**config.mk**
```make
export PLATFORM = asap7
export DESIGN_NAME = paddle_ctrl
export DESIGN_NICKNAME = d
export VERILOG_FILES = /design/src/rtl/paddle_ctrl.sv
export SDC_FILE = /design/constraint.sdc
export NUM_CORES = 1
export LEC_CHECK = 0
export BUFFER_PORTS_ARGS = -buffer_cell BUFx2_ASAP7_75t_R
export CAP_MARGIN = 25
export CORE_MARGIN = 2
export CORE_UTILIZATION = 50
export CORNER = TC
export DETAILED_ROUTE_END_ITERATION = 12
export PLACE_DENSITY_LB_ADDON = 0.3
export SKIP_CTS_REPAIR_TIMING = 1
export SLEW_MARGIN = 25
export SYNTH_ARGS = -nofsm -noshare
export SYNTH_HDL_FRONTEND = slang
export SYNTH_SLANG_ARGS = --single-unit
export TNS_END_PERCENT = 10
```
**constraint.sdc**
```tcl
# times in ps, capacitances in fF
create_clock -name clk -period 970 [get_ports clk]
set_input_delay 194 -clock clk [delete_from_list [all_inputs] [get_ports clk]]
set_output_delay 194 -clock clk [all_outputs]
set_load 2 [all_outputs]
```
**src/rtl/paddle_ctrl.sv**
```systemverilog
// paddle_ctrl: owns both paddle positions and updates them once per frame.
// Raw buttons are synchronized, then a single clamp/step datapath is shared
// between the players: P1 in the UPD1 slot, P2 in the UPD2 slot.
//
// state | meaning
// ------+---------------------------------------------------------------
// IDLE  | waiting for frame_tick; positions frozen
// UPD1  | shared datapath applies the move rule to player 1
// UPD2  | shared datapath applies the move rule to player 2
// DONE  | both paddles updated; update_done is high for this cycle
module paddle_ctrl #(
    parameter int VS          = 480,
    parameter int HEIGHT      = 120,
    parameter int STEP        = 20,
    parameter int RESET_Y     = 180,
    parameter int HOLD_FRAMES = 4
) (
    input  logic       clk,
    input  logic       reset,
    input  logic       frame_tick,
    input  logic       P1_up,
    input  logic       P1_down,
    input  logic       P2_up,
    input  logic       P2_down,
    output logic [9:0] P1_paddle_y,
    output logic [9:0] P2_paddle_y,
    output logic       busy,
    output logic       update_done
);

    localparam logic [1:0] S_IDLE = 2'd0;
    localparam logic [1:0] S_UPD1 = 2'd1;
    localparam logic [1:0] S_UPD2 = 2'd2;
    localparam logic [1:0] S_DONE = 2'd3;

    localparam logic [10:0] C_VS      = 11'(VS);
    localparam logic [10:0] C_HEIGHT  = 11'(HEIGHT);
    localparam logic [10:0] C_STEP    = 11'(STEP);
    localparam logic [10:0] C_LIMIT   = 11'(VS - HEIGHT);
    localparam logic [9:0]  C_RESET_Y = 10'(RESET_Y);
    localparam logic [2:0]  C_HOLD    = 3'(HOLD_FRAMES);

    // Button vector layout: {P2_down, P2_up, P1_down, P1_up}
    logic [3:0] w_btn_raw;
    logic [3:0] r_btn_meta;
    logic [3:0] r_btn_sync;

    logic [1:0] r_state;
    logic [1:0] w_state_nxt;
    logic       r_busy;
    logic       r_update_done;

    logic [9:0] r_p1_y;
    logic [9:0] r_p2_y;
    logic [2:0] r_p1_hold;
    logic [2:0] r_p2_hold;
    logic       r_p1_last;   // 1 = last accepted move was down
    logic       r_p2_last;

    // Shared datapath operands, selected by which update slot is active
    logic        w_slot_p2;
    logic [9:0]  w_y;
    logic        w_up;
    logic        w_dn;
    logic [2:0]  w_hold;
    logic        w_last;

    logic        w_move;
    logic [2:0]  w_hold_nxt;
    logic        w_last_nxt;

    logic [10:0] w_y_ext;
    logic [10:0] w_down_sum;
    logic [10:0] w_down_y;
    logic [10:0] w_up_y;
    logic [9:0]  w_y_nxt;

    assign w_btn_raw = {P2_down, P2_up, P1_down, P1_up};

    // Two-flop synchronizer on every raw button
    always_ff @(posedge clk or negedge reset) begin
        if (!reset) begin
            r_btn_meta <= 4'b0000;
            r_btn_sync <= 4'b0000;
        end else begin
            r_btn_meta <= w_btn_raw;
            r_btn_sync <= r_btn_meta;
        end
    end

    // Frame sequencing; ticks seen outside IDLE are dropped, not queued
    always_comb begin
        w_state_nxt = r_state;
        case (r_state)
            S_IDLE:  if (frame_tick) w_state_nxt = S_UPD1;
            S_UPD1:  w_state_nxt = S_UPD2;
            S_UPD2:  w_state_nxt = S_DONE;
            S_DONE:  w_state_nxt = S_IDLE;
            default: w_state_nxt = S_IDLE;
        endcase
    end

    // State register plus registered busy/update_done decoded from next state
    always_ff @(posedge clk or negedge reset) begin
        if (!reset) begin
            r_state       <= S_IDLE;
            r_busy        <= 1'b0;
            r_update_done <= 1'b0;
        end else begin
            r_state       <= w_state_nxt;
            r_busy        <= (w_state_nxt != S_IDLE);
            r_update_done <= (w_state_nxt == S_DONE);
        end
    end

    assign w_slot_p2 = (r_state == S_UPD2);
    assign w_y       = w_slot_p2 ? r_p2_y        : r_p1_y;
    assign w_up      = w_slot_p2 ? r_btn_sync[2] : r_btn_sync[0];
    assign w_dn      = w_slot_p2 ? r_btn_sync[3] : r_btn_sync[1];
    assign w_hold    = w_slot_p2 ? r_p2_hold     : r_p1_hold;
    assign w_last    = w_slot_p2 ? r_p2_last     : r_p1_last;

    // Press / auto-repeat decision for the player in the current slot
    always_comb begin
        w_move     = 1'b0;
        w_hold_nxt = w_hold;
        w_last_nxt = w_last;
        if (w_up == w_dn) begin
            w_hold_nxt = 3'd0;
        end else if ((w_hold == 3'd0) || (w_dn != w_last)) begin
            w_move     = 1'b1;
            w_hold_nxt = 3'd1;
            w_last_nxt = w_dn;
        end else if (w_hold < C_HOLD) begin
            w_hold_nxt = w_hold + 3'd1;
        end else begin
            w_move     = 1'b1;
        end
    end

    // Clamp/step in 11 bits so y+STEP+HEIGHT cannot wrap before the compare
    assign w_y_ext    = {1'b0, w_y};
    assign w_down_sum = w_y_ext + C_STEP + C_HEIGHT;
    assign w_down_y   = (w_down_sum <= C_VS) ? (w_y_ext + C_STEP) : C_LIMIT;
    assign w_up_y     = (w_y_ext >= C_STEP) ? (w_y_ext - C_STEP) : 11'd0;
    assign w_y_nxt    = !w_move ? w_y : (w_dn ? 10'(w_down_y) : 10'(w_up_y));

    // Per-player state only changes in its own slot
    always_ff @(posedge clk or negedge reset) begin
        if (!reset) begin
            r_p1_y    <= C_RESET_Y;
            r_p2_y    <= C_RESET_Y;
            r_p1_hold <= 3'd0;
            r_p2_hold <= 3'd0;
            r_p1_last <= 1'b0;
            r_p2_last <= 1'b0;
        end else begin
            if (r_state == S_UPD1) begin
                r_p1_y    <= w_y_nxt;
                r_p1_hold <= w_hold_nxt;
                r_p1_last <= w_last_nxt;
            end
            if (r_state == S_UPD2) begin
                r_p2_y    <= w_y_nxt;
                r_p2_hold <= w_hold_nxt;
                r_p2_last <= w_last_nxt;
            end
        end
    end

    assign P1_paddle_y = r_p1_y;
    assign P2_paddle_y = r_p2_y;
    assign busy        = r_busy;
    assign update_done = r_update_done;

endmodule

```
# Yosys cells after proc, flatten, opt, wreduce, memory -nomap -nowiden
# Cells that the tools add are included.
[op_classes]
n_reduce_logical = 4
n_eq_ne = 6
mux = 19
order_cmp = 3
n_addsub = 4
[op_table]
columns = ["cell", "n"]
rows = [
  ["$mux 10", 5],
  ["$mux 3", 4],
  ["$add 10x5->11 const B", 1],
  ["$add 11x7->11 const B", 1],
  ["$le 11x9->1 const B", 1],
  ["$ge 10x5->1 const B", 1],
  ["$sub 10x5->10 const B", 1],
  ["$mux 1", 8],
  ["$pmux 2 s4", 1],
  ["$eq 2x2->1 const B", 3],
  ["$add 3x1->3 const B", 1],
  ["$logic_not 3->1", 1],
  ["$lt 3x3->1 const B", 1],
  ["$eq 2x1->1 const B", 1],
  ["$logic_not 2->1", 1],
  ["$mux 2", 1],
  ["$reduce_bool 2->1", 1],
  ["$eq 1x1->1", 1],
  ["$logic_or 1x1->1", 1],
  ["$ne 1x1->1", 1],
]
[totals]
elab_cells = 47
regBits = 40

# Longest topological paths before layout
[depth]
depth_word = 8
depth_mapped = 9

# Least setup slack after synthesis
# OpenSTA, ideal clock, no wires.
[synth_path]
path_type = "register to register"
start = "register r_state[0]"
end = "register r_p2_y[3] (netlist: P2_paddle_y[3])"
path_stages_with_launch = 8
setup_time_ps = 27.8
t_arrival_ps = 312.1
slack_ps = 630.1
path_buffers = 1
cell_sequence = "DFFASRHQNx1 BUFx2 AND3x2 OR4x2 OA211x2 OA211x2 OA211x2 AOI22x1"
[synth_between]
elab_chain_cells = 8
elab_cells_between_ends = 23
cone_classes = "add/sub (3); order compare (3); eq/ne (3); mux (12); reduce/logical (2)"
[synth_rtl]
columns = ["item", "line", "rtl"]
rows = [
  ["start: declaration", "48", "logic [1:0] r_state;"],
  ["start signal: assignment", "110", "r_state <= w_state_nxt;"],
  ["$eq 2x2->1 *", "116, 163", ""],
  ["$mux 10", "117", "assign w_y = w_slot_p2 ? r_p2_y : r_p1_y;"],
  ["$add 10x5->11", "144", "assign w_down_y = (w_down_sum <= C_VS) ? (w_y_ext + C_STEP) : C_LIMIT;"],
  ["$add 11x7->11", "143", "assign w_down_sum = w_y_ext + C_STEP + C_HEIGHT;"],
  ["$le 11x9->1", "144", ""],
  ["$mux 10", "144", ""],
  ["$mux 10 (2 in series)", "146", "assign w_y_nxt = !w_move ? w_y : (w_dn ? 10'(w_down_y) : 10'(w_up_y));"],
  ["end signal: assignment", "164", "r_p2_y <= w_y_nxt;"],
  ["end: declaration", "54", "logic [9:0] r_p2_y;"],
]
# Mark *: on every way between the ends. The rest lies on a longest branch, timed or not.
# A chain may end at the register's enable or synchronous reset.

# Final worst setup path
[layout_path]
start = "register r_state[1]"
end = "register r_p1_y[8] (netlist: P1_paddle_y[8])"
[layout_between]
elab_chain_cells = 8
elab_cells_between_ends = 24
cone_classes = "add/sub (3); order compare (3); eq/ne (4); mux (12); reduce/logical (2)"
[layout_rtl]
columns = ["item", "line", "rtl"]
rows = [
  ["$eq 2x2->1", "116", "assign w_slot_p2 = (r_state == S_UPD2);"],
  ["$mux 10", "117", ""],
  ["$add 10x5->11", "144", ""],
  ["$add 11x7->11", "143", ""],
  ["$le 11x9->1", "144", ""],
  ["$mux 10", "144", ""],
  ["$mux 10 (2 in series)", "146", ""],
  ["end signal: assignment", "159", "r_p1_y <= w_y_nxt;"],
  ["end: declaration", "53", "logic [9:0] r_p1_y;"],
]
# Several ways; a longest one is shown, not always the timed one.

==> flow_summary.toml <==
[timing]
fin_worst_skew_ps = 5.86
min_period_ps = 589
fmax_mhz = 1700
setup_ws_ps = 381
relSlewSlack_pct = 34.2
tightest_slew_ps = 210
tns_ps = 0
timing.hold.ws_ps = 40.7
final-hold-violation-count = 0
rsz0062_at_grt = "false"
drv_slew = 0
setup_viol = 0
finalCritPeriodShare_pct = 60.7

[critical_path]
worstPathRequired_ps = 1009
endpoint_kind = "flip-flop"
cp.arrival_ps = 628
r2r_end = "P1_paddle_y[8]"
worstPathCellList = "INVx4 -> NAND2x2 -> INVx1 -> OA221x2 -> OR3x1 -> OA211x2 -> OR4x1 -> AOI22x1"
path_max_fanout = 24
cp-start-kind = "flip-flop"
r2r-start = "r_state[1]"
cpPeakStageDelay_ps = 120
r2r_slack_ps = 381
critical_path_class = "flip-flop to flip-flop"
crit_path_top_delay_cell = "DFFASRHQNx1"
rr_worst_depth = 8

[job]
drv_cap = 0

[yosys]
synthTopCellsByArea = "DFFASRHQNx1 40%, AOI21x1 6.5%, AO21x1 5.3%"
yosysSeqAreaShare_pct = 39.9
syn_area_um2 = 38.0
synth_warnings = 1
syn_inst = 271
avgSynthCellArea_um2 = 0.140
synth_cell_types = 39
ys_ff_latch = 40
synth_top_area_share_pct = 39.9
synth_area_leader_cell = "DFFASRHQNx1"

[floorplanning]
initial_core_util_pct = 52.5
rows = 31
io-pin-count = 29
die_h_um = 12.7
die-width_um = 12.7
core_area_um2 = 72.3
dieArea_um2 = 162

[cells_and_area]
drive_gt1_share_pct = 32.8
regArea_um2 = 15.2
layoutNonFillerInstCount = 394
fin_nets = 338
multiInputGateArea_um2 = 20.1
syn2layout_area_growth_pct = 13.6
num-fill-cells = 389
final_core_util_pct = 59.6
n_antenna_cell = 0
stdcell_area_um2 = 43.1

[worst_hold_path]
hold_path.startpoint = "r_btn_meta[1]"
hold_path_depth = 1
hold_path_end = "r_btn_sync[1]"
hold_class = "flip-flop to flip-flop"

[power]
finalPower_mw = 0.362
p_per_area_nw_per_um2 = 8390
ir_drop_mv = 1.75
p_leak_nw = 27.3

[clock_network]
cts_root_buf = "BUFx2"
cts_inserted_buffers = 5
clk_path_buf_depth = 2
clock_latency_ps = 55
cts_tree = "done"
cts.clk_slew.worst_paths_ps = 39
ctsHtreeMaxLevel = 2
cts_sinks = 40

[place]
port_buffers = 28
hpwl_um = 566
dpl-instance-area_um2 = 42.4
dpl.cell_count = 386
place_congestion = 0.625
post-place-ws_ps = 395

[route]
wirelength_um = 754
dr.pass1.iters = 4
postRouteAntennaNets = 0
drt_first_iter_violations = 67
route.detailed.drc = 0
via_count = 2756
routedWlPerCell_um = 1.91
viasPerCell = 6.99

[global_route]
gr-total-overflow = 0
track_usage_pct = 5.71
grt_pass1_wl_um = 1230
grt_max_degree = 41
grt_pass1_vias = 2395

[outcome]
status = "completed"
-- report_power, final --
part	internal, mW	switching [mW]	total [mW]
sequential	0.0683	0.0248	0.0931
clock	0.00982	0.0170	0.0268
combinational	0.114	0.128	0.242
total	0.192	0.170	0.362
-- critical path: cells and delay by family (launching register included) --
family	cells	cell delay, ps
compound gates	3	131
simple gates	3	150
flops	1	120
buf+inv	2	160
-- worst max-delay path by stage --
stage | start | endpoint | depth (start not counted) | slack, ps
5_1_grt | r_state[1] | P1_paddle_y[8] | 8 | 366
4_1_cts | r_state[1] | P1_paddle_y[8] | 8 | 391
3_3_place_gp | r_state[1] | P1_paddle_y[8] | 8 | 400
2_1_floorplan | r_state[0] | P2_paddle_y[3] | 7 | 630
6_report | r_state[1] | P1_paddle_y[8] | 8 | 381
3_5_place_dp | r_state[1] | P1_paddle_y[8] | 8 | 395
-- flip-flops by register name, indices dropped and copies added (netlist names) --
register,cells
P1_paddle_y,10
P2_paddle_y,10
r_btn_meta,4
r_btn_sync,4
r_p1_hold,3
r_p2_hold,3
r_state,2
busy,1
r_p1_last,1
r_p2_last,1
update_done,1
-- synth_stat cells --
master and number:
AND2x2 12, AND3x1 13, AND3x2 1, AND4x1 6
AO21x1 23, AO221x1 2, AO22x1 1, AO22x2 1
AO31x2 1, AOI211x1 2, AOI21x1 21, AOI22x1 3
BUFx2 12, BUFx3 1, BUFx6f 1, DFFASRHQNx1 40
INVx1 33, INVx2 1, INVx4 1, MAJx2 1
NAND2x1 15, NAND2x2 1, NOR2x1 2, NOR3x1 2
NOR3x2 1, OA211x2 14, OA21x2 17, OA221x2 1
OA22x2 3, OA31x2 1, OAI21x1 4, OAI22x1 5
OR2x2 6, OR3x1 6, OR4x1 5, OR4x2 1
TIEHIx1 1, XNOR2x2 3, XOR2x2 7
-- layout by cell type, fill, tap and decap left out, types with 2 or more instances in the layout --
master       count
OA211x2         14
NOR2x1           2
OR2x2            6
OA22x2           3
OR4x1            5
OAI22x1          5
INVx1           33
AND3x1          13
TIEHIx1         40
AOI211x1         2
AO21x1          23
NAND2x1         15
DFFASRHQNx1     40
BUFx2           33
NOR3x1           2
AOI21x1         21
AND2x2          12
XNOR2x2          3
OA21x2          17
AND4x1           6
AO221x1          2
OAI21x1          4
AOI22x1          3
XOR2x2           7
OR3x1            6
-- kinds of logic (layout without fill, tap and decap cells) --
group / after synthesis / count (layout) / share of synthesized area (%)
flip-flops: 40 / 40 / 39.9
XOR/XNOR: 10 / 10 / 4.22
adder cells (fa/ha/maj): 1 / 1 / 0.346
buffers and inverters: 49 / 71 / 7.10
other: 1 / 40 / 0.115
AO/OA/AOI/OAI: 99 / 99 / 30.3
AND/OR/NAND/NOR: 71 / 71 / 18.0
-- metal layers --
metal / wire, um / track usage (%) / vias up
M1: - / - / 1025
M2: 291 / 13.1 / 1523
M3: 372 / 11.3 / 189
M4: 72 / 1.99 / 19
M5: 17 / 1.32 / 0
M6: 0 / 0 / 0
M7: 0 / 0 / -
-- cell type report --
cell class,instances,area share [%]
clock buffer,6,1.25
tap,62,4.19
sequential,40,35.2
tie,40,4.06
inverter,35,3.68
multi-input combinational,181,46.5
clock inverter,2,0.406
timing repair buffer,28,4.73
Note: power is estimated with default switching activity, not from simulation.
